The PDK used here is ASAP7 with modified .lib files: the timing, capacitance and power values were changed, while the .lef, .gds and wire RC files are unchanged. All results below are for the modified .lib, and differ from what the original PDK gives.

--- config.mk ---
export PLATFORM = asap7
export DESIGN_NAME = ram_prefetch_ctrl_flat
export DESIGN_NICKNAME = d
export VERILOG_FILES = /design/src/rtl/ram_prefetch_ctrl_if.sv /design/src/rtl/ram_prefetch_ctrl.sv /design/src/flat_wrapper.sv
export SDC_FILE = /design/constraint.sdc
export NUM_CORES = 1
export LEC_CHECK = 0
export BC_NLDM_LIB_FILES = /design/modified/asap7sc7p5t_AO_RVT_FF_nldm_211120.lib /design/modified/asap7sc7p5t_INVBUF_RVT_FF_nldm_220122.lib /design/modified/asap7sc7p5t_OA_RVT_FF_nldm_211120.lib /design/modified/asap7sc7p5t_SIMPLE_RVT_FF_nldm_211120.lib /design/modified/asap7sc7p5t_SEQ_RVT_FF_nldm_220123.lib
export BUFFER_PORTS_ARGS = -buffer_cell BUFx4_ASAP7_75t_R
export CAP_MARGIN = 15
export CORE_AREA = 1.5 1.5 7.4 7.6
export CORNER = BC
export DETAILED_ROUTE_END_ITERATION = 16
export DIE_AREA = 0 0 8.9 9.1
export PLACE_DENSITY_LB_ADDON = 0.2
export SYNTH_ARGS = -nofsm -noshare
export SYNTH_HDL_FRONTEND = slang
export SYNTH_SLANG_ARGS = --single-unit
--- constraint.sdc ---
# times in ps, capacitances in fF
create_clock -name clk -period 334 [get_ports clk]
set_input_delay 0 -clock clk [delete_from_list [all_inputs] [get_ports clk]]
set_output_delay 0 -clock clk [all_outputs]
set_load 1 [all_outputs]
--- src/rtl/ram_prefetch_ctrl_if.sv ---
// ram_prefetch_ctrl_if
// Bundles the control, status and strobe signals between the FIFO control
// logic / buffer consumer (master side) and the RAM prefetch controller
// (slave side). Clock and reset are kept as plain module ports.
//
// Signals:
//   enable        master->slave  prefetch permission (RAM-read phase)
//   ram_empty     master->slave  RAM storage holds no readable word
//   buf_read      master->slave  consumer pops one buffered word this cycle
//   flush         master->slave  synchronous abort of buffer and in-flight reads
//   ram_read      slave->master  RAM read strobe, one word per asserted cycle
//   buf_write     slave->master  RAM data valid at the buffer input this cycle
//   credit        slave->master  free slots not reserved by in-flight reads
//   inflight      slave->master  reads issued but not yet returned
//   occupancy     slave->master  words held in the buffer
//   busy          slave->master  controller is fetching or draining
//   err_underflow slave->master  one-cycle pulse after an illegal buf_read
interface ram_prefetch_ctrl_if #(
   parameter int CNT_WIDTH = 3
);
   logic                 enable;
   logic                 ram_empty;
   logic                 buf_read;
   logic                 flush;
   logic                 ram_read;
   logic                 buf_write;
   logic [CNT_WIDTH-1:0] credit;
   logic [CNT_WIDTH-1:0] inflight;
   logic [CNT_WIDTH-1:0] occupancy;
   logic                 busy;
   logic                 err_underflow;

   modport master (
      output enable, ram_empty, buf_read, flush,
      input  ram_read, buf_write, credit, inflight, occupancy, busy, err_underflow
   );

   modport slave (
      input  enable, ram_empty, buf_read, flush,
      output ram_read, buf_write, credit, inflight, occupancy, busy, err_underflow
   );
endinterface

--- src/rtl/ram_prefetch_ctrl.sv ---
// ram_prefetch_ctrl
// Issues RAM reads ahead of the consumer into a small output buffer. Every
// read reserves one buffer slot at issue time, so the buffer can never be
// overrun: credit = BUF_DEPTH - occupancy - inflight, and a read is only
// issued while credit is non-zero. Read data returns a fixed LATENCY cycles
// after the strobe, tracked by a shift register of valid bits.
//
// Parameters:
//   LATENCY    RAM read latency in cycles (1..8)
//   BUF_DEPTH  output buffer entries (2..16)
//   CNT_WIDTH  width of the credit/inflight/occupancy counts
// Ports:
//   clk    rising-edge clock
//   reset  asynchronous, active-low reset
//   bus    slave side of ram_prefetch_ctrl_if (controls in, strobes/counts out)
module ram_prefetch_ctrl #(
   parameter int LATENCY   = 3,
   parameter int BUF_DEPTH = 4,
   parameter int CNT_WIDTH = $clog2(BUF_DEPTH) + 1
) (
   input  logic               clk,
   input  logic               reset,
   ram_prefetch_ctrl_if.slave bus
);

   localparam logic [1:0] ST_IDLE  = 2'd0;
   localparam logic [1:0] ST_FETCH = 2'd1;
   localparam logic [1:0] ST_DRAIN = 2'd2;

   localparam logic [CNT_WIDTH-1:0] DEPTH_C = CNT_WIDTH'(BUF_DEPTH);

   logic [1:0]           state_reg;
   logic [1:0]           state_next;
   logic [LATENCY-1:0]   pipe_reg;
   logic [LATENCY-1:0]   pipe_next;
   logic [CNT_WIDTH-1:0] inflight_reg;
   logic [CNT_WIDTH-1:0] inflight_next;
   logic [CNT_WIDTH-1:0] occupancy_reg;
   logic [CNT_WIDTH-1:0] occupancy_next;
   logic                 err_reg;
   logic                 err_next;

   logic [CNT_WIDTH-1:0] credit_c;
   logic                 ram_read_c;
   logic                 buf_write_c;
   logic                 rd_legal_c;
   logic [CNT_WIDTH:0]   booked_c;

   // Slots already promised: words held plus words still on their way.
   assign credit_c = DEPTH_C - occupancy_reg - inflight_reg;

   assign ram_read_c = (state_reg == ST_FETCH) & bus.enable & ~bus.ram_empty &
                       (credit_c != '0) & ~bus.flush;

   // Data returning during a flush belongs to a discarded read; suppress it.
   assign buf_write_c = pipe_reg[LATENCY-1] & ~bus.flush;

   // Legality is judged on the registered occupancy, so a word arriving in
   // the same cycle cannot be popped yet.
   assign rd_legal_c = bus.buf_read & (occupancy_reg != '0);

   // ------------------------------------------------------------------
   // Read-return pipeline: stage 0 takes the strobe, last stage is the
   // buffer write. A flush empties every stage at once.
   // ------------------------------------------------------------------
   assign pipe_next[0] = ram_read_c & ~bus.flush;

   generate
      for (genvar gi = 1; gi < LATENCY; gi++) begin : g_pipe
         assign pipe_next[gi] = pipe_reg[gi-1] & ~bus.flush;
      end
   endgenerate

   // ------------------------------------------------------------------
   // State machine
   // ------------------------------------------------------------------
   always_comb begin
      state_next = state_reg;
      if (bus.flush) begin
         state_next = ST_IDLE;
      end else begin
         case (state_reg)
            ST_IDLE: begin
               if (bus.enable) state_next = ST_FETCH;
            end
            ST_FETCH: begin
               if (!bus.enable) begin
                  state_next = (inflight_reg != '0) ? ST_DRAIN : ST_IDLE;
               end
            end
            ST_DRAIN: begin
               if (bus.enable) begin
                  state_next = ST_FETCH;
               end else if (inflight_reg == '0) begin
                  state_next = ST_IDLE;
               end
            end
            default: state_next = ST_IDLE;
         endcase
      end
   end

   // ------------------------------------------------------------------
   // Counters and underflow flag
   // ------------------------------------------------------------------
   always_comb begin
      inflight_next  = inflight_reg;
      occupancy_next = occupancy_reg;
      err_next       = bus.buf_read & (occupancy_reg == '0);
      if (bus.flush) begin
         inflight_next  = '0;
         occupancy_next = '0;
      end else begin
         inflight_next  = inflight_reg + CNT_WIDTH'(ram_read_c) - CNT_WIDTH'(buf_write_c);
         occupancy_next = occupancy_reg + CNT_WIDTH'(buf_write_c) - CNT_WIDTH'(rd_legal_c);
      end
   end

   always_ff @(posedge clk or negedge reset) begin
      if (!reset) begin
         state_reg     <= ST_IDLE;
         pipe_reg      <= '0;
         inflight_reg  <= '0;
         occupancy_reg <= '0;
         err_reg       <= 1'b0;
      end else begin
         state_reg     <= state_next;
         pipe_reg      <= pipe_next;
         inflight_reg  <= inflight_next;
         occupancy_reg <= occupancy_next;
         err_reg       <= err_next;
      end
   end

   // ------------------------------------------------------------------
   // Outputs
   // ------------------------------------------------------------------
   assign bus.ram_read      = ram_read_c;
   assign bus.buf_write     = buf_write_c;
   assign bus.credit        = credit_c;
   assign bus.inflight      = inflight_reg;
   assign bus.occupancy     = occupancy_reg;
   assign bus.busy          = (state_reg == ST_FETCH) | (state_reg == ST_DRAIN);
   assign bus.err_underflow = err_reg;

   // Credit gating makes overbooking impossible; catch it if logic changes.
   assign booked_c = {1'b0, occupancy_reg} + {1'b0, inflight_reg};

   ap_no_overbook : assert property (@(posedge clk) disable iff (!reset)
      booked_c <= (CNT_WIDTH+1)'(BUF_DEPTH));

endmodule

--- src/flat_wrapper.sv ---
// flat-port wrapper written by rule: the top's interface ports become plain ports
module ram_prefetch_ctrl_flat 
#(
   parameter int LATENCY   = 3,
   parameter int BUF_DEPTH = 4,
   parameter int CNT_WIDTH = $clog2(BUF_DEPTH) + 1
)
  (clk, reset, bus_enable, bus_ram_empty, bus_buf_read, bus_flush, bus_ram_read, bus_buf_write, bus_credit, bus_inflight, bus_occupancy, bus_busy, bus_err_underflow);
  ram_prefetch_ctrl_if #(.CNT_WIDTH(CNT_WIDTH)) bus_i ();
  input  logic clk;
  input  logic reset;
  input wire logic [$bits(bus_i.enable)-1:0] bus_enable;
  input wire logic [$bits(bus_i.ram_empty)-1:0] bus_ram_empty;
  input wire logic [$bits(bus_i.buf_read)-1:0] bus_buf_read;
  input wire logic [$bits(bus_i.flush)-1:0] bus_flush;
  output wire logic [$bits(bus_i.ram_read)-1:0] bus_ram_read;
  output wire logic [$bits(bus_i.buf_write)-1:0] bus_buf_write;
  output wire logic [$bits(bus_i.credit)-1:0] bus_credit;
  output wire logic [$bits(bus_i.inflight)-1:0] bus_inflight;
  output wire logic [$bits(bus_i.occupancy)-1:0] bus_occupancy;
  output wire logic [$bits(bus_i.busy)-1:0] bus_busy;
  output wire logic [$bits(bus_i.err_underflow)-1:0] bus_err_underflow;
  assign bus_i.enable = bus_enable;
  assign bus_i.ram_empty = bus_ram_empty;
  assign bus_i.buf_read = bus_buf_read;
  assign bus_i.flush = bus_flush;
  assign bus_ram_read = bus_i.ram_read;
  assign bus_buf_write = bus_i.buf_write;
  assign bus_credit = bus_i.credit;
  assign bus_inflight = bus_i.inflight;
  assign bus_occupancy = bus_i.occupancy;
  assign bus_busy = bus_i.busy;
  assign bus_err_underflow = bus_i.err_underflow;
  ram_prefetch_ctrl #(.LATENCY(LATENCY), .BUF_DEPTH(BUF_DEPTH), .CNT_WIDTH(CNT_WIDTH)) u_core (.clk(clk), .reset(reset), .bus(bus_i));
endmodule
--- asap7_excerpts/config.mk ---
# Excerpt of asap7/config.mk
# A value set with ?= is a default, which the design's own settings replace.
export DONT_USE_CELLS          = *x1p*_ASAP7* *xp*_ASAP7*
export DONT_USE_CELLS          += SDF* ICG*
export PLACE_DENSITY ?= 0.60
export MIN_ROUTING_LAYER       ?= M2
export MIN_CLK_ROUTING_LAYER   ?= M4
export MAX_ROUTING_LAYER       ?= M7
--- asap7_excerpts/tech.lef ---
# Excerpt of asap7/lef/asap7_tech_1x_201209.lef
LAYER M1
  TYPE ROUTING ;
  DIRECTION VERTICAL ;
  PITCH 0.036 ;
  WIDTH 0.018 ;
END M1
LAYER M2
  TYPE ROUTING ;
  DIRECTION HORIZONTAL ;
  WIDTH 0.018 ;
  PITCH 0.045 0.036 ;
END M2
LAYER M3
  TYPE ROUTING ;
  DIRECTION VERTICAL ;
  PITCH 0.036 ;
  WIDTH 0.018 ;
END M3
LAYER M4
  TYPE ROUTING ;
  DIRECTION HORIZONTAL ;
  PITCH 0.048 ;
  WIDTH 0.024 ;
END M4
LAYER M5
  TYPE ROUTING ;
  DIRECTION VERTICAL ;
  PITCH 0.048 ;
  WIDTH 0.024 ;
END M5
LAYER M6
  TYPE ROUTING ;
  DIRECTION HORIZONTAL ;
  PITCH 0.064 ;
  WIDTH 0.032 ;
END M6
LAYER M7
  TYPE ROUTING ;
  DIRECTION VERTICAL ;
  PITCH 0.064 ;
  WIDTH 0.032 ;
  TYPE ROUTING ;
  DIRECTION VERTICAL ;
END M7
# Excerpt of asap7/lef/asap7sc7p5t_28_R_1x_220121a.lef
SITE asap7sc7p5t
  CLASS CORE ;
  SIZE 0.054 BY 0.270 ;
END asap7sc7p5t
--- asap7_excerpts/setRC.tcl ---
# Excerpt of asap7/setRC.tcl
# kohm/um and fF/um, for estimates until the routed wires are extracted.
set_layer_rc -layer M2 -resistance 4.62311E-02 -capacitance 1.84542E-01
set_layer_rc -layer M3 -resistance 3.63251E-02 -capacitance 1.53955E-01
set_layer_rc -layer M4 -resistance 2.03083E-02 -capacitance 1.89434E-01
set_layer_rc -layer M5 -resistance 1.93005E-02 -capacitance 1.71593E-01
set_layer_rc -layer M6 -resistance 1.18619E-02 -capacitance 1.76146E-01
set_layer_rc -layer M7 -resistance 1.25311E-02 -capacitance 1.47030E-01
set_wire_rc -signal -resistance 3.23151E-02 -capacitance 1.73323E-01
set_wire_rc -clock -resistance 5.13971E-02 -capacitance 1.44549E-01
--- asap7_excerpts/modified/cells.lib ---
/* modified .lib (not the original values) */
/* Excerpt of the modified library that the flow read. It holds, for a selection of cell families,
   the type with the most total area after synthesis of the first run. Some cells of the worst setup
   path after synthesis of the first run are included. Delay tables are given for some arcs of that
   path, cut to the rows and columns near its slews and loads. Where several tables fit an arc's
   edges, the slowest sets its delay; tables that set no delay on this path are left out. The other
   tables are samples, cut to their first index points. Units and nominal conditions, the same in
   each file, are given once. Other cells, attributes and tables are omitted. */
/* /design/modified/asap7sc7p5t_AO_RVT_FF_nldm_211120.lib (modified) */
library (asap7sc7p5t_AO_RVT_FF_nldm_211120) {
  delay_model : table_lookup;
  capacitive_load_unit (1,ff);
  leakage_power_unit : "1pW";
  time_unit : "1ps";
  voltage_unit : "1V";
  input_threshold_pct_fall : 50;
  input_threshold_pct_rise : 50;
  nom_voltage : 0.77;
  output_threshold_pct_fall : 50;
  output_threshold_pct_rise : 50;
  slew_lower_threshold_pct_fall : 10;
  slew_lower_threshold_pct_rise : 10;
  slew_upper_threshold_pct_fall : 90;
  slew_upper_threshold_pct_rise : 90;
  lu_table_template (delay_template_7x7_x1) {
    variable_1 : input_net_transition;
    variable_2 : total_output_net_capacitance;
  }
  cell (AO21x2_ASAP7_75t_R) {
    area : 0.10206;
    leakage_power () {
      value : 127.358;
    }
    pin (Y) {
      direction : output;
      function : "(A1 * A2) + (B)";
      max_capacitance : 92.16;
      timing () {
        related_pin : "A1";
        timing_sense : positive_unate;
        timing_type : combinational;
        cell_rise (delay_template_7x7_x1) {
          index_1 ("5, 10");
          index_2 ("1.44, 2.88, 5.76");
          values ( \
            "23.6697, 27.6688, 34.5589", \
            "25.1335, 29.1319, 36.0129" \
          );
        }
      }
    }
    pin (A1) {
      direction : input;
      capacitance : 0.532886;
      rise_capacitance : 0.532886;
      fall_capacitance : 0.5271;
    }
    pin (A2) {
      direction : input;
      capacitance : 0.54658;
      rise_capacitance : 0.546515;
      fall_capacitance : 0.54658;
    }
    pin (B) {
      direction : input;
      capacitance : 0.546797;
      rise_capacitance : 0.54061;
      fall_capacitance : 0.546797;
    }
  }
}
/* /design/modified/asap7sc7p5t_INVBUF_RVT_FF_nldm_220122.lib (modified) */
library (asap7sc7p5t_INVBUF_RVT_FF_nldm_211120) {
  lu_table_template (delay_template_7x7_x1) {
    variable_1 : input_net_transition;
    variable_2 : total_output_net_capacitance;
  }
  cell (BUFx2_ASAP7_75t_R) {
    area : 0.0729;
    leakage_power () {
      value : 53.0569;
    }
    pin (Y) {
      direction : output;
      function : "A";
      max_capacitance : 92.16;
      timing () {
        related_pin : "A";
        timing_sense : positive_unate;
        timing_type : combinational;
        cell_rise (delay_template_7x7_x1) {
          index_1 ("5, 10");
          index_2 ("1.44, 2.88");
          values ( \
            "17.5812, 20.7497", \
            "19.6938, 22.8542" \
          );
        }
      }
    }
    pin (A) {
      direction : input;
      capacitance : 0.4097;
      rise_capacitance : 0.4097;
      fall_capacitance : 0.409461;
    }
  }
  cell (INVx1_ASAP7_75t_R) {
    area : 0.04374;
    leakage_power () {
      value : 29.3546;
    }
    pin (Y) {
      direction : output;
      function : "!A";
      max_capacitance : 46.08;
      timing () {
        related_pin : "A";
        timing_sense : negative_unate;
        timing_type : combinational;
        cell_rise (delay_template_7x7_x1) {
          index_1 ("5, 10, 20");
          index_2 ("0.72, 1.44, 2.88");
          values ( \
            "7.61913, 10.5162, 16.1891", \
            "9.78734, 12.9832, 18.6305", \
            "12.8558, 17.1008, 23.79" \
          );
        }
      }
    }
    pin (A) {
      direction : input;
      capacitance : 0.683716;
      rise_capacitance : 0.683678;
      fall_capacitance : 0.683716;
    }
  }
}
/* /design/modified/asap7sc7p5t_OA_RVT_FF_nldm_211120.lib (modified) */
library (asap7sc7p5t_OA_RVT_FF_nldm_211120) {
  lu_table_template (delay_template_7x7_x1) {
    variable_1 : input_net_transition;
    variable_2 : total_output_net_capacitance;
  }
  cell (OA21x2_ASAP7_75t_R) {
    area : 0.10206;
    leakage_power () {
      value : 134.968;
    }
    pin (Y) {
      direction : output;
      function : "(A1 * B) + (A2 * B)";
      max_capacitance : 92.16;
      timing () {
        related_pin : "A1";
        timing_sense : positive_unate;
        timing_type : combinational;
        cell_rise (delay_template_7x7_x1) {
          index_1 ("5, 10");
          index_2 ("1.44, 2.88");
          values ( \
            "16.0957, 18.7", \
            "17.5997, 20.2046" \
          );
        }
      }
    }
    pin (A1) {
      direction : input;
      capacitance : 0.544154;
      rise_capacitance : 0.536906;
      fall_capacitance : 0.544154;
    }
    pin (A2) {
      direction : input;
      capacitance : 0.570671;
      rise_capacitance : 0.570671;
      fall_capacitance : 0.57061;
    }
    pin (B) {
      direction : input;
      capacitance : 0.559962;
      rise_capacitance : 0.559962;
      fall_capacitance : 0.553742;
    }
  }
}
/* /design/modified/asap7sc7p5t_SIMPLE_RVT_FF_nldm_211120.lib (modified) */
library (asap7sc7p5t_SIMPLE_RVT_FF_nldm_250407) {
  lu_table_template (delay_template_7x7) {
    variable_1 : input_net_transition;
    variable_2 : total_output_net_capacitance;
  }
  power_lut_template (power_template_7x7) {
    variable_1 : input_transition_time;
    variable_2 : total_output_net_capacitance;
  }
  cell (AND2x2_ASAP7_75t_R) {
    area : 0.08748;
    cell_leakage_power : 106.926;
    leakage_power () {
      value : 106.926;
    }
    pin (Y) {
      direction : output;
      function : "(A * B)";
      max_capacitance : 92.16;
      timing () {
        related_pin : "B";
        timing_sense : positive_unate;
        timing_type : combinational;
        cell_rise (delay_template_7x7) {
          index_1 ("5, 10");
          index_2 ("1.44, 2.88, 5.76");
          values ( \
            "20.8102, 24.4015, 30.5764", \
            "22.8906, 26.4663, 32.6603" \
          );
        }
      }
      internal_power () {
        related_pin : "B";
        rise_power (power_template_7x7) {
          index_1 ("5, 10");
          index_2 ("1.44, 2.88");
          values ( \
            "0.895085, 0.924975", \
            "0.88155, 0.907677" \
          );
        }
      }
    }
    pin (A) {
      direction : input;
      capacitance : 0.378903;
      rise_capacitance : 0.378903;
      fall_capacitance : 0.371338;
    }
    pin (B) {
      direction : input;
      capacitance : 0.386597;
      rise_capacitance : 0.386013;
      fall_capacitance : 0.386597;
    }
  }
  cell (AND2x4_ASAP7_75t_R) {
    area : 0.1458;
    pin (Y) {
      direction : output;
      function : "(A * B)";
      max_capacitance : 184.32;
      timing () {
        related_pin : "A";
        timing_sense : positive_unate;
        timing_type : combinational;
        cell_rise (delay_template_7x7) {
          index_1 ("20, 40");
          index_2 ("2.88, 5.76");
          values ( \
            "24.0746, 27.6692", \
            "27.5462, 31.2108" \
          );
        }
      }
    }
    pin (A) {
      direction : input;
      capacitance : 0.755954;
      rise_capacitance : 0.755954;
      fall_capacitance : 0.740806;
    }
    pin (B) {
      direction : input;
      capacitance : 0.728491;
      rise_capacitance : 0.727198;
      fall_capacitance : 0.728491;
    }
  }
  cell (FAx1_ASAP7_75t_R) {
    area : 0.20412;
    cell_leakage_power : 143.976;
    leakage_power () {
      value : 143.976;
    }
    pin (CON) {
      direction : output;
      function : "(!A * !B) + (!A * !CI) + (!B * !CI)";
      max_capacitance : 46.08;
      timing () {
        related_pin : "B";
        timing_sense : negative_unate;
        timing_type : combinational;
        when : "(!A * CI)";
        cell_rise (delay_template_7x7) {
          index_1 ("20, 40, 80");
          index_2 ("0.72, 1.44");
          values ( \
            "26.5856, 31.9562", \
            "33.8046, 40.1511", \
            "43.7379, 51.9178" \
          );
        }
      }
    }
    pin (SN) {
      direction : output;
      function : "(A * B * !CI) + (A * !B * CI) + (!A * B * CI) + (!A * !B * !CI)";
      max_capacitance : 46.08;
    }
    pin (A) {
      direction : input;
      capacitance : 1.83895;
      rise_capacitance : 1.83895;
      fall_capacitance : 1.83726;
    }
    pin (B) {
      direction : input;
      capacitance : 2.01778;
      rise_capacitance : 2.01484;
      fall_capacitance : 2.01778;
    }
    pin (CI) {
      direction : input;
      capacitance : 1.48616;
      rise_capacitance : 1.48414;
      fall_capacitance : 1.48616;
    }
  }
  cell (NAND2x1_ASAP7_75t_R) {
    area : 0.08748;
    cell_leakage_power : 85.4367;
    leakage_power () {
      value : 85.4367;
    }
    pin (Y) {
      direction : output;
      function : "(!A) + (!B)";
      max_capacitance : 46.08;
      timing () {
        related_pin : "A";
        timing_sense : negative_unate;
        timing_type : combinational;
        cell_rise (delay_template_7x7) {
          index_1 ("5, 10");
          index_2 ("0.72, 1.44, 2.88");
          values ( \
            "8.99573, 11.3184, 15.8332", \
            "10.897, 13.2335, 17.7791" \
          );
        }
      }
    }
    pin (A) {
      direction : input;
      capacitance : 1.06819;
      rise_capacitance : 1.06819;
      fall_capacitance : 1.03486;
    }
    pin (B) {
      direction : input;
      capacitance : 1.06974;
      rise_capacitance : 1.06815;
      fall_capacitance : 1.06974;
    }
  }
  cell (NOR2x1_ASAP7_75t_R) {
    area : 0.08748;
    cell_leakage_power : 34.4047;
    leakage_power () {
      value : 34.4047;
    }
    pin (Y) {
      direction : output;
      function : "(!A * !B)";
      max_capacitance : 46.08;
    }
    pin (A) {
      direction : input;
      capacitance : 0.893341;
      rise_capacitance : 0.863255;
      fall_capacitance : 0.893341;
    }
    pin (B) {
      direction : input;
      capacitance : 0.905436;
      rise_capacitance : 0.905436;
      fall_capacitance : 0.903829;
    }
  }
  cell (NOR3x1_ASAP7_75t_R) {
    area : 0.16038;
    pin (Y) {
      direction : output;
      function : "(!A * !B * !C)";
      max_capacitance : 46.08;
      timing () {
        related_pin : "C";
        timing_sense : negative_unate;
        timing_type : combinational;
        cell_fall (delay_template_7x7) {
          index_1 ("10, 20");
          index_2 ("1.44, 2.88");
          values ( \
            "20.0299, 25.6302", \
            "24.8619, 30.5439" \
          );
        }
      }
    }
    pin (A) {
      direction : input;
      capacitance : 1.17689;
      rise_capacitance : 1.17689;
      fall_capacitance : 1.17303;
    }
    pin (B) {
      direction : input;
      capacitance : 1.14512;
      rise_capacitance : 1.10472;
      fall_capacitance : 1.14512;
    }
    pin (C) {
      direction : input;
      capacitance : 1.1129;
      rise_capacitance : 1.06811;
      fall_capacitance : 1.1129;
    }
  }
  cell (OR4x1_ASAP7_75t_R) {
    area : 0.10206;
    cell_leakage_power : 45.7544;
    leakage_power () {
      value : 45.7544;
    }
    pin (Y) {
      direction : output;
      function : "(A) + (B) + (C) + (D)";
      max_capacitance : 46.08;
      timing () {
        related_pin : "D";
        timing_sense : positive_unate;
        timing_type : combinational;
        cell_rise (delay_template_7x7) {
          index_1 ("40, 80");
          index_2 ("0.72, 1.44");
          values ( \
            "26.9448, 30.0961", \
            "32.917, 36.1511" \
          );
        }
      }
    }
    pin (A) {
      direction : input;
      capacitance : 0.505836;
      rise_capacitance : 0.505836;
      fall_capacitance : 0.504643;
    }
    pin (B) {
      direction : input;
      capacitance : 0.472507;
      rise_capacitance : 0.463651;
      fall_capacitance : 0.472507;
    }
    pin (C) {
      direction : input;
      capacitance : 0.471497;
      rise_capacitance : 0.461743;
      fall_capacitance : 0.471497;
    }
    pin (D) {
      direction : input;
      capacitance : 0.485441;
      rise_capacitance : 0.474836;
      fall_capacitance : 0.485441;
    }
  }
  cell (TIEHIx1_ASAP7_75t_R) {
    area : 0.04374;
    cell_leakage_power : 0.89944;
    leakage_power () {
      value : 0.89944;
    }
    pin (H) {
      direction : output;
      function : "1";
    }
  }
  cell (XNOR2x2_ASAP7_75t_R) {
    area : 0.16038;
    cell_leakage_power : 104.968;
    leakage_power () {
      value : 104.968;
    }
    pin (Y) {
      direction : output;
      function : "(A * B) + (!A * !B)";
      max_capacitance : 92.16;
      timing () {
        related_pin : "A";
        timing_sense : negative_unate;
        timing_type : combinational;
        when : "!B";
        cell_fall (delay_template_7x7) {
          index_1 ("40, 80, 160");
          index_2 ("1.44, 2.88, 5.76");
          values ( \
            "43.1202, 46.6353, 52.4428", \
            "49.2177, 52.7254, 58.5502", \
            "57.302, 60.8231, 66.6458" \
          );
        }
      }
      internal_power () {
        related_pin : "B";
        rise_power (power_template_7x7) {
          index_1 ("5, 10");
          index_2 ("1.44, 2.88");
          values ( \
            "1.47345, 1.4967", \
            "1.45937, 1.48123" \
          );
        }
      }
    }
    pin (A) {
      direction : input;
      capacitance : 1.07142;
      rise_capacitance : 1.06507;
      fall_capacitance : 1.07142;
    }
    pin (B) {
      direction : input;
      capacitance : 1.0042;
      rise_capacitance : 1.0042;
      fall_capacitance : 0.909035;
    }
  }
}
/* /design/modified/asap7sc7p5t_SEQ_RVT_FF_nldm_220123.lib (modified) */
library (asap7sc7p5t_SEQ_RVT_FF_nldm_220123) {
  lu_table_template (delay_template_7x7) {
    variable_1 : input_net_transition;
    variable_2 : total_output_net_capacitance;
  }
  power_lut_template (passive_power_template_7x1) {
    variable_1 : input_transition_time;
  }
  cell (DFFASRHQNx1_ASAP7_75t_R) {
    area : 0.37908;
    leakage_power () {
      value : 179.231;
    }
    pin (QN) {
      direction : output;
      function : "IQN";
      max_capacitance : 46.08;
      timing () {
        related_pin : "CLK";
        timing_sense : non_unate;
        timing_type : rising_edge;
        cell_rise (delay_template_7x7) {
          index_1 ("5, 10");
          index_2 ("1.44, 2.88, 5.76");
          values ( \
            "59.9042, 68.532, 82.8554", \
            "62.1615, 70.7934, 85.1139" \
          );
        }
      }
    }
    pin (CLK) {
      direction : input;
      capacitance : 0.503152;
      rise_capacitance : 0.503152;
      fall_capacitance : 0.502958;
      internal_power () {
        when : "(!D * !RESETN * !SETN * !QN)";
        rise_power (passive_power_template_7x1) {
          index_1 ("5, 10, 20");
          values ( \
            "0.478335, 0.471414, 0.46471" \
          );
        }
      }
    }
    pin (D) {
      direction : input;
      capacitance : 0.623429;
      rise_capacitance : 0.623429;
      fall_capacitance : 0.620511;
    }
    pin (RESETN) {
      direction : input;
      capacitance : 0.802909;
      rise_capacitance : 0.802909;
      fall_capacitance : 0.800303;
    }
    pin (SETN) {
      direction : input;
      capacitance : 1.16446;
      rise_capacitance : 1.16211;
      fall_capacitance : 1.16446;
    }
    ff (IQN,IQNN) {
      clear : "!SETN";
      clocked_on : "CLK";
      next_state : "!D";
      preset : "!RESETN";
    }
  }
}
Results with the modified .lib:
Word-level counts from Yosys, hierarchy flattened:

Cells that the tools add are included.
W data, S select, Z words.

* add/sub/neg operators: 6
* multipliers: 0
* divide/modulo/power cells: 0
* $lt $le $gt $ge: 0
* equal/unequal tests: 5
* shift operators: 0
* multiplexer cells: 9
* bitwise operators: 13
* reduce and logical (&&, ||, !) cells: 7

Operators by type and width (number)
* $mux W2: 6
* $and A1 B1 Y1: 10
* $reduce_bool A3 Y1: 3
* $add A3 B1 Y3: 2
* $logic_not A3 Y1: 2
* $mux W3: 2
* $ne A3 B3 Y1 const B: 2
* $pmux W2 S3: 1
* $sub A3 B1 Y3: 2
* $ne A4 B3 Y1 const B: 1
* $reduce_and A3 Y1: 1
* $sub A3 B3 Y3: 1
* $sub A3 B3 Y3 const A: 1
* $eq A2 B1 Y1 const B: 1
* $eq A2 B2 Y1 const B: 1
* $logic_not A2 Y1: 1
* $not A1 Y1: 2
* $or A1 B1 Y1: 1

* flip-flop bits (word level): 12
* latch bits: 0
* bits in writable memories: 0
* bits in read-only memories: 0
* output and inout port bits: 13
* word-level logic and storage cells: 45
* memories: 0

Longest topological paths before layout:

Gate-level depths: netlist of the first run.

* word-level depth: 8
* depth in mapped cells: 10

Worst setup path after synthesis of the first run:

No wires, ideal clock.

* kind: register to register
* start point: register u_core.occupancy_reg[2], in the netlist u_core.bus.occupancy[2]
* end point: register u_core.inflight_reg[2], in the netlist u_core.bus.inflight[2]
* library setup time: 22.0 ps
* arrival time: 350.2 ps
* required time: 312.0 ps
* path slack: -38.2 ps
* stages on the path, launching flop included: 10
* buffers on the path: 0
* cells stage by stage: DFFASRHQNx1 XOR2x1 OR4x1 AND4x2 AND2x4 NOR3x1 FAx1 XNOR2x2 XNOR2x2 AND2x2

* cells in the longest elaborated chain, start to end: 8

RTL lines
* start, declared: line ram_prefetch_ctrl.sv:38 `logic [CNT_WIDTH-1:0] occupancy_reg;`
* start signal, assigned: line ram_prefetch_ctrl.sv:130 `occupancy_reg <= occupancy_next;`
* $sub A3 B3 Y3 (2 in series): line ram_prefetch_ctrl.sv:50 `assign credit_c = DEPTH_C - occupancy_reg - inflight_reg;`
* $reduce_bool A3 Y1: line ram_prefetch_ctrl.sv:53 `(credit_c != '0) & ~bus.flush;`
* $and A1 B1 Y1: line ram_prefetch_ctrl.sv:52 `assign ram_read_c = (state_reg == ST_FETCH) & bus.enable & ~bus.ram_empty &`
* $and A1 B1 Y1: line ram_prefetch_ctrl.sv:53
* net bus_ram_read: line flat_wrapper.sv:16 `output wire logic [$bits(bus_i.ram_read)-1:0] bus_ram_read;`
* $add A3 B1 Y3: line ram_prefetch_ctrl.sv:114 `inflight_next = inflight_reg + CNT_WIDTH'(ram_read_c) - CNT_WIDTH'(buf_write_c);`
* $sub A3 B1 Y3: line ram_prefetch_ctrl.sv:114
* $mux W3: line ram_prefetch_ctrl.sv:110 `if (bus.flush) begin`
* net u_core.inflight_next[2]: line ram_prefetch_ctrl.sv:37 `logic [CNT_WIDTH-1:0] inflight_next;`
* end signal, assigned: line ram_prefetch_ctrl.sv:129 `inflight_reg <= inflight_next;`
* end, declared: line ram_prefetch_ctrl.sv:36 `logic [CNT_WIDTH-1:0] inflight_reg;`

The timed path passes the listed nets, and every way through them passes these cells.
A chain may end at the register's enable or synchronous reset.

Worst setup path in the final report of the first run:

* start point: register u_core.inflight_reg[2], in the netlist u_core.bus.inflight[2]
* end point: register u_core.inflight_reg[2], in the netlist u_core.bus.inflight[2]

* cells in the longest elaborated chain, start to end: 7

RTL lines (line)
* $sub A3 B3 Y3: ram_prefetch_ctrl.sv:50
* $reduce_bool A3 Y1: ram_prefetch_ctrl.sv:53
* $and A1 B1 Y1: ram_prefetch_ctrl.sv:52
* $and A1 B1 Y1: ram_prefetch_ctrl.sv:53
* $add A3 B1 Y3 (*): ram_prefetch_ctrl.sv:114
* $sub A3 B1 Y3 (*): ram_prefetch_ctrl.sv:114
* $mux W3 (*): ram_prefetch_ctrl.sv:110
* net u_core.inflight_next[2]: ram_prefetch_ctrl.sv:37

The timed path passes the listed nets; every way through them passes the cells marked *.

Cells and area after synthesis of the first run, for the excerpt's cell types:

Instances and area
* DFFASRHQNx1: number 12, total area 4.549 um2
* XNOR2x2: number 7, total area 1.123 um2
* AND2x2: number 6, total area 0.525 um2
* NOR2x1: number 5, total area 0.437 um2
* FAx1: number 2, total area 0.408 um2
* INVx1: number 9, total area 0.394 um2
* NAND2x1: number 4, total area 0.350 um2
* BUFx2: number 4, total area 0.292 um2
* AO21x2: number 2, total area 0.204 um2
* OA21x2: number 2, total area 0.204 um2
* OR4x1: number 2, total area 0.204 um2
* NOR3x1: number 1, total area 0.160 um2
* AND2x4: number 1, total area 0.146 um2
* TIEHIx1: number 1, total area 0.044 um2
* other types (15): number 22, total area 2.931 um2
* all cells: number 80, total area 11.970 um2

Slew, load and delay along the worst setup path after synthesis of the first run:

No wires, ideal clock.

* kind: register to register
* launch clock arrival: 0.0 ps

Arcs
* DFFASRHQNx1: timing arc CLK->QN, edge in and out rise->rise, input slew 0.0 ps, load capacitance 4.31 fF, arc delay 73.4 ps, output arrival 73.4 ps
* XOR2x1: timing arc B->Y, edge in and out rise->rise, input slew 52.7 ps, load capacitance 3.19 fF, arc delay 37.4 ps, output arrival 110.8 ps
* OR4x1: timing arc D->Y, edge in and out rise->rise, input slew 40.7 ps, load capacitance 0.42 fF, arc delay 25.7 ps, output arrival 136.5 ps
* AND4x2: timing arc D->Y, edge in and out rise->rise, input slew 9.1 ps, load capacitance 2.45 fF, arc delay 41.6 ps, output arrival 178.1 ps
* AND2x4: timing arc A->Y, edge in and out rise->rise, input slew 22.1 ps, load capacitance 3.22 fF, arc delay 24.9 ps, output arrival 203.0 ps
* NOR3x1: timing arc C->Y, edge in and out rise->fall, input slew 13.0 ps, load capacitance 2.02 fF, arc delay 23.7 ps, output arrival 226.7 ps
* FAx1: timing arc B->CON, edge in and out fall->rise, input slew 30.0 ps, load capacitance 1.07 fF, arc delay 33.0 ps, output arrival 259.7 ps
* XNOR2x2: timing arc A->Y, edge in and out rise->fall, input slew 43.6 ps, load capacitance 0.91 fF, arc delay 42.4 ps, output arrival 302.1 ps
* XNOR2x2: timing arc B->Y, edge in and out fall->rise, input slew 10.9 ps, load capacitance 0.39 fF, arc delay 27.8 ps, output arrival 330.0 ps
* AND2x2: timing arc B->Y, edge in and out rise->rise, input slew 8.6 ps, load capacitance 0.62 fF, arc delay 20.3 ps, output arrival 350.2 ps

* arrival time: 350.2 ps
* required time: 312.0 ps
* path slack: -38.2 ps

Results with the modified .lib:
==> results.tsv, run 1 <==
metric	value	unit
crit path kind	flip-flop to flip-flop	
grt ovf	0	
synth unique cells	29	
clock skew	2.33	ps
Slew Viols, Final	0	
worst rel slew slack	83.1	%
largest net degree at the start of global routing	13	
Area Growth Syn to Fin	44.0	%
worst-path fanout max	4	
Max VDD drop	6840	uV
DRC violations left	0	
Initial DRC Count	26	
post-layout util	49.3	%
# Max-Cap Violations	0	
Main synth FF type	DFFASRHQNx1	
Via Count	843	
fin area	17.2	sq um
Worst EP required	360	ps
Routed Antenna Nets	0	
endpoints failing hold	0	
placed insts	160	
top cells by area, synth	DFFASRHQNx1 38%, XNOR2x2 9.4%, XOR2x2 6.7%	
total track usage	3.68	%
TritonCTS Buffers	3	
ys async rst share	100	%
total power	269	uW
Layout Nets	137	
Power Density	15600	nW/um^2
CTS max path bufs	2	
H-Tree Depth	1	
failing checks	negative setup slack	
Ports	19	
RSZ-0062 raised after global routing	yes	
Die H	9.10	um
status	complete, but fails checks	
Die Wd	8.90	um
leak pwr	8.12	nW
Yosys top cell by area	DFFASRHQNx1	
GPL Wtd Cong	0.465	
cells after synthesis	80	
Cell Area, Placed	16.2	sq um
Detail Placement HPWL	184	um
Arr. time, crit path	377	ps
Synth warnings	1	
final setup margin	-17.6	ps
most instantiated cells after synthesis	12 x DFFASRHQNx1, 9 x INVx1, 7 x XNOR2x2	
setup violators final	1	
clk slew on worst S/H paths	24	ps
worst hold path type	input port to async pin	
Cell Rows	22	
Inserted Diodes	0	
critical path capture point type	flip-flop	
sequential fraction of the synthesis area	38.0	%
worst skew pair latency	41	ps
top cell type's share of synthesized area	38.0	%
Die Area	81.0	sq um
root buffer cell	BUFx2	
global-route wire length before repair	365	um
proportion of layout cells with a drive suffix above 1	56.3	%
FMAX	2840	MHz
Fin Hold WS	7.20	ps
Synth Cell Area	12.0	sq um
startpoint types	flip-flop	
#FFs+latches synth	12	
Initial Utilization	34.2	%
CTS tree	built	
Avg Inst Size Synth	0.150	sq um
final WL	219	um
number of global-route vias before repair	829	
cell with the most instances after synthesis	DFFASRHQNx1	
Worst Tran Pin Value	54.2	ps
IO Port Bufs	18	
Min Clock Period, post-route	352	ps
clock sink count	12	
Core ar.	35.0	sq um
first-pass iteration count of the detailed router	2	
vias per cell	4.90	
non-filler cells, final	172	
wire length per cell	1.27	um
Final Cycle Share	105	%
==> cell type report <==
class                      count  area, sq um
sequential                    12         4.55
tie                           12        0.525
multi-input combinational     50         6.33
inverter                      10        0.452
timing repair buffer          40         3.65
tap                           44         1.28
fill                         203         17.7
clock buffer                   4        0.452
==> logic make-up (layout without fill, tap and decap cells) <==
logic type | Yosys count | after routing | share of synthesized area (%)
fa+ha+maj | 2 | 2 | 3.41
buf+inv | 17 | 54 | 10.4
other cells | 1 | 12 | 0.365
xor+xnor | 14 | 14 | 19.0
simple gates | 26 | 26 | 21.6
compound gates | 8 | 8 | 7.31
flops | 12 | 12 | 38.0
==> cells in the final DEF (no fill, tap or decap) <==
cell type    count
BUFx4           18
BUFx3           14
DFFASRHQNx1     12
TIEHIx1         12
BUFx2           11
INVx1            9
XNOR2x2          7
XOR2x2           5
NOR2x1           5
AND2x2           5
NAND2x1          4
AND4x2           2
AO21x1           2
OR4x1            2
OR3x1            2
AO21x2           2
AND2x4           2
OA21x2           2
FAx1             2
XNOR2x1          1
XOR2x1           1
INVx2            1
NAND3x1          1
OA211x2          1
NOR3x2           1
AOI211x1         1
AND4x1           1
AND3x1           1
BUFx12           1
==> metal layers <==
metal / vias up / track usage, % / wire (um)
M2: 467 / 7.26 / 80
M1: 323 / - / -
M6: 0 / 0 / 0
M7: - / 0 / 0
M5: 0 / 1.62 / 12
M3: 35 / 7.58 / 112
M4: 18 / 1.48 / 14
==> critical path, stage by stage (launching register included) <==
cell,delay (ps)
DFFASRHQNx1,73
XOR2x1,39
OR4x1,41
AND4x2,24
XOR2x2,35
NAND2x1,10
FAx1,25
XNOR2x2,41
XNOR2x2,29
AND2x4,19
==> stage by stage <==
step | setup slack, ps | setup TNS, ps
2_1_floorplan | -22.6 | -22.6
3_3_place_gp | -10.5 | -10.5
3_5_place_dp | -14.2 | -14.2
4_1_cts | -18.3 | -18.3
5_1_grt | -25.2 | -25.2
6_report | -17.6 | -17.6
==> worst paths after layout <==
check,to,slack [ps],cells past startpoint,start
min in group clk,u_core.bus.inflight[2],10,4,bus_flush
worst max-delay path,u_core.bus.inflight[2],-18,9,u_core.bus.inflight[2]
worst min register to register,u_core.pipe_reg[1],52,1,u_core.pipe_reg[0]
worst min-delay path,u_core.bus.occupancy[2],7,4,reset
worst max register to register,u_core.bus.inflight[2],-18,9,u_core.bus.inflight[2]
max in group asynchronous,u_core.bus.inflight[0],311,4,reset
==> what timing repair did <==
item | CTS | global route
setup buffers | 0 | 0
gates resized for setup | 0 | 0
endpoints found under the hold margin | 21 | 0
hold buffers | 8 | 0
setup endpoints to repair | 1 | 1
==> power breakdown <==
group,internal [mW],switching [mW],leakage [nW]
clock network,0.0318,0.0178,0.219
logic,0.105,0.0450,6.74
registers,0.0646,0.00484,1.17
(Power assumes the default switching activity.)
==> inputs of run 2 (changes only) <==
--- a/config.mk
+++ b/config.mk
@@ -13,6 +13,7 @@
 export DETAILED_ROUTE_END_ITERATION = 16
 export DIE_AREA = 0 0 8.9 9.1
 export PLACE_DENSITY_LB_ADDON = 0.2
+export SKIP_CTS_REPAIR_TIMING = 1
 export SYNTH_ARGS = -nofsm -noshare
 export SYNTH_HDL_FRONTEND = slang
 export SYNTH_SLANG_ARGS = --single-unit
Results with the modified .lib:
==> run 2 against run 1 <==
Effect of this change:
- the run still ends with negative setup slack unresolved
- clock-buffer cell count unchanged
- total power increased by 0.22%
- sequential share of layout area decreased by 0.22 points
- largest power group unchanged
- worst setup slack improved by 0.46 ps
- sequential power about the same
- maximum frequency increased by 0.13%
==> results.tsv, run 2 (synthesized netlist as in run 1, its figures left out) <==
metric	value	unit
vias per cell	4.79	
startpoint types	flip-flop	
crit path kind	flip-flop to flip-flop	
M4 Track Usage GR	1.48	%
Area Growth Syn to Fin	45.2	%
M3 Usage GRT	7.34	%
status	complete, but fails checks	
Ports	19	
Routed Antenna Nets	0	
# Max-Cap Violations	0	
R2R cell count	9	
leak pwr	8.18	nW
Via Count	834	
worst-path fanout max	4	
Die H	9.10	um
CTS tree	built	
root buffer cell	BUFx2	
FMAX	2850	MHz
worst hold path type	input port to async pin	
DP Worst Slack	-14.2	ps
endpoints failing hold	0	
setup violators final	1	
grt ovf	0	
Max VDD drop	6850	uV
largest net degree at the start of global routing	13	
first-pass iteration count of the detailed router	2	
Power Density	15500	nW/um^2
Detail Placement HPWL	184	um
# fillers	196	
failing checks	negative setup slack	
worst skew pair latency	41	ps
Final Cycle Share	105	%
H-Tree Depth	1	
fin area	17.4	sq um
clock skew	2.37	ps
Initial Utilization	34.2	%
Die Area	81.0	sq um
Seq. cell area	4.55	sq um
commonest non-fill, non-tap cells in the layout	18 x BUFx4, 14 x BUFx3, 13 x BUFx2	
critical path capture point type	flip-flop	
Initial DRC Count	20	
Cell Area, Placed	16.2	sq um
placed insts	160	
commonest non-fill, non-tap cell in the layout	BUFx4	
final WL	223	um
Core ar.	35.0	sq um
total track usage	3.54	%
clock sink count	12	
TritonCTS Buffers	3	
clk slew on worst S/H paths	24	ps
M2 Use GR	6.80	%
non-filler cells, final	174	
GPL Wtd Cong	0.465	
proportion of layout cells with a drive suffix above 1	56.9	%
footprint of the multi-input gates	6.33	sq um
worst rel slew slack	83.0	%
GR peak layer	M3	
number of global-route vias before repair	791	
DRC violations left	0	
Arr. time, crit path	377	ps
RSZ-0062 raised after global routing	yes	
Die Wd	8.90	um
post-layout util	49.7	%
Inserted Diodes	0	
final setup margin	-17.2	ps
Worst EP required	360	ps
Min Clock Period, post-route	351	ps
Layout Nets	139	
Slew Viols, Final	0	
IO Port Bufs	18	
global-route wire length before repair	348	um
Cell Rows	22	
total power	269	uW
Worst Tran Pin Value	54.3	ps
wire length per cell	1.28	um
CTS max path bufs	2	
-- run 2: changes by cell type in the layout (fill, tap and decap cells not counted) --
cell / previous run / this run
BUFx2: 11 / 13
-- run 2: worst paths after layout --
| path | endpoint | slack [ps] | startpoint |
|---|---|---|---|
| worst max-delay path | u_core.bus.inflight[2] | -17 | u_core.bus.inflight[2] |
| worst min-delay path | u_core.bus.occupancy[2] | 8 | reset |
| worst max register to register | u_core.bus.inflight[2] | -17 | u_core.bus.inflight[2] |
| worst min register to register | u_core.pipe_reg[1] | 52 | u_core.pipe_reg[0] |
| max in group asynchronous | u_core.state_reg[0] | 311 | reset |
| min in group clk | u_core.bus.err_underflow | 14 | bus_buf_read |
-- run 2: metal layers --
layer	up-vias	wire, um
M7	-	0
M6	0	0
M5	0	11
M4	18	12
M3	35	119
M2	454	79
M1	327	-
-- run 2: worst max-delay path: stages, from the launching register on --
cell         delay (ps)
DFFASRHQNx1          73
XOR2x1               39
OR4x1                41
AND4x2               24
XOR2x2               35
NAND2x1              10
FAx1                 25
XNOR2x2              41
XNOR2x2              29
AND2x4               19
-- run 2: area by class of cell --
cell class                 count  area share [%]
multi-input combinational     50            36.4
timing repair buffer          42            21.8
clock buffer                   4            2.60
inverter                      10            2.60
tap                           44            7.38
sequential                    12            26.2
tie                           12            3.02
-- run 2: through the flow --
step | setup TNS, ps | hold slack, ps
final | -17.2 | 7.56
after global routing | -23.8 | 7.54
after detailed placement | -14.2 | 6.16
after floorplan | -22.6 | -25.0
after CTS | -18.3 | -48.2
after global placement | -10.5 | 5.84
-- run 2: report_power, final --
group	total, mW	internal [mW]	switching [mW]	leakage (nW)
Clock	0.0496	0.0318	0.0178	0.219
Sequential	0.0695	0.0646	0.00484	1.17
Combinational	0.150	0.105	0.0452	6.79
Total	0.269	0.201	0.0678	8.18
==> inputs of run 3 (changes only) <==
--- a/config.mk
+++ b/config.mk
@@ -8,10 +8,10 @@
 export BC_NLDM_LIB_FILES = /design/modified/asap7sc7p5t_AO_RVT_FF_nldm_211120.lib /design/modified/asap7sc7p5t_INVBUF_RVT_FF_nldm_220122.lib /design/modified/asap7sc7p5t_OA_RVT_FF_nldm_211120.lib /design/modified/asap7sc7p5t_SIMPLE_RVT_FF_nldm_211120.lib /design/modified/asap7sc7p5t_SEQ_RVT_FF_nldm_220123.lib
 export BUFFER_PORTS_ARGS = -buffer_cell BUFx4_ASAP7_75t_R
 export CAP_MARGIN = 15
-export CORE_AREA = 1.5 1.5 7.4 7.6
+export CORE_AREA = 1.5 1.5 6.9 8.2
 export CORNER = BC
 export DETAILED_ROUTE_END_ITERATION = 16
-export DIE_AREA = 0 0 8.9 9.1
+export DIE_AREA = 0 0 8.4 9.7
 export PLACE_DENSITY_LB_ADDON = 0.2
 export SKIP_CTS_REPAIR_TIMING = 1
 export SYNTH_ARGS = -nofsm -noshare
Results with the modified .lib:
==> run 3 against run 2 <==
Effect of this change:
- routed wire length increased by 4.0%
- first-iteration DRC count rose by 20%
- the flow still finishes with violations (negative setup slack)
- combinational power about the same
- hold slack got worse by 5.0 ps
- total power is 8.0% lower
- largest power group unchanged
- design area is 0.59% lower
- maximum frequency fell by 0.20%
- register-to-register slack hardly changed
- clock-buffer cell count is 1 lower
- non-clock buffer count stayed put
==> results.tsv, run 3 (synthesized netlist as in run 1, its figures left out) <==
metric	value	unit
status	complete, but fails checks	
failing checks	negative setup slack	
worst hold path type	input port to flip-flop	
reg2reg start	u_core.bus.inflight[2]	
Die Wd	8.40	um
worst reg2reg path endpoint	u_core.bus.inflight[2]	
final WL	232	um
Layout Nets	139	
commonest non-fill, non-tap cell in the layout	BUFx4	
Ports	19	
# Max-Cap Violations	0	
Via Count	833	
Worst Setup SP	u_core.bus.inflight[2]	
WL M3	117	um
total track usage	3.71	%
largest net degree at the start of global routing	13	
worst-path fanout max	4	
WL M4	15	um
grt ovf	0	
DRC violations left	0	
post-route setup TNS	-17.9	ps
worst skew pair latency	40	ps
GPL Wtd Cong	0.483	
proportion of layout cells with a drive suffix above 1	56.6	%
global-route wire length before repair	385	um
critical path endpoint	u_core.bus.inflight[2]	
# fillers	209	
final setup margin	-17.9	ps
DP Worst Slack	-15.2	ps
Inserted Diodes	0	
wire length per cell	1.31	um
Slew Viols, Final	0	
vias per cell	4.71	
Worst EP required	360	ps
RSZ-0062 raised after global routing	yes	
critical path capture point type	flip-flop	
Area Growth Syn to Fin	44.3	%
Worst Tran Pin Value	52.3	ps
non-filler cells, final	177	
Die Area	81.5	sq um
Arr. time, crit path	377	ps
commonest non-fill, non-tap cells in the layout	18 x BUFx4, 15 x BUFx3, 12 x BUFx2, 12 x DFFASRHQNx1, 12 x TIEHIx1	
first-pass iteration count of the detailed router	2	
Initial Utilization	34.6	%
number of global-route vias before repair	799	
r2r setup slk	-18	ps
Die H	9.70	um
startpoint types	flip-flop	
Routed Antenna Nets	0	
CTS max path bufs	2	
IO Port Bufs	18	
R2R cell count	9	
clk slew on worst S/H paths	22	ps
M2 Wirelength	84	um
Cell Rows	24	
clock sink count	12	
worst rel slew slack	83.6	%
Final Cycle Share	105	%
CTS tree	built	
Initial DRC Count	24	
leak pwr	8.19	nW
root buffer cell	BUFx2	
Power Density	14300	nW/um^2
setup violators final	1	
crit path kind	flip-flop to flip-flop	
clock skew	2.22	ps
Min Clock Period, post-route	352	ps
H-Tree Depth	1	
FMAX	2840	MHz
Core ar.	34.6	sq um
TritonCTS Buffers	3	
placed insts	164	
endpoints failing hold	0	
Max VDD drop	3540	uV
Detail Placement HPWL	189	um
[run 3: cell count changes in the layout (fill, tap and decap cells not counted), sizes merged]
| cell | delta |
|---|---|
| BUF | -1 |
[run 3: final cells by class]
| class | instances | area [sq um] | share of cell area, % |
|---|---|---|---|
| Multi-Input combinational cell | 50 | 6.33 | 36.6 |
| Sequential cell | 12 | 4.55 | 26.3 |
| Timing Repair Buffer | 42 | 3.81 | 22.0 |
| Tap cell | 48 | 1.40 | 8.10 |
| Tie cell | 12 | 0.525 | 3.04 |
| Inverter | 10 | 0.452 | 2.62 |
| Clock buffer | 3 | 0.219 | 1.27 |
[run 3: worst min path at each step]
stage | depth (start not counted) | start | to
floorplan | 0 | reset | u_core.bus.err_underflow
global placement | 1 | reset | u_core.state_reg[0]
detailed placement | 1 | reset | u_core.state_reg[1]
CTS | 1 | reset | u_core.bus.inflight[0]
global route | 3 | bus_flush | u_core.pipe_reg[1]
finish | 3 | bus_flush | u_core.pipe_reg[2]
[run 3: power by group]
part           switching (mW)  internal [mW]
clock                  0.0168         0.0120
combinational          0.0444          0.104
sequential            0.00574         0.0646
[run 3: worst max-delay path: stages (launching register included)]
cell and delay (ps):
DFFASRHQNx1 72, XOR2x1 39, OR4x1 41, AND4x2 25, XOR2x2 35, NAND2x1 10
FAx1 25, XNOR2x2 41, XNOR2x2 29, AND2x4 19
[run 3: per-layer routing]
| layer | vias to the layer above | track usage (%) | share of wire (%) |
|---|---|---|---|
| M1 | 324 | - | - |
| M2 | 460 | 7.76 | 36 |
| M3 | 34 | 7.35 | 50 |
| M4 | 15 | 1.54 | 6.5 |
| M5 | 0 | 1.37 | 6.0 |
| M6 | 0 | 0 | 0 |
| M7 | - | 0 | 0 |
[run 3: through the flow]
step                instance area, sq um  power [mW]  hold WS [ps]  util, %
global placement                    16.3       0.219          5.99     47.1
CTS                                 16.5       0.247         -45.6     47.7
detailed placement                  16.3       0.220          5.94     47.1
global route                        17.3       0.257          1.96     49.9
floorplan                           12.6       0.180         -25.0        -
finish                              17.3       0.248          2.52     49.9
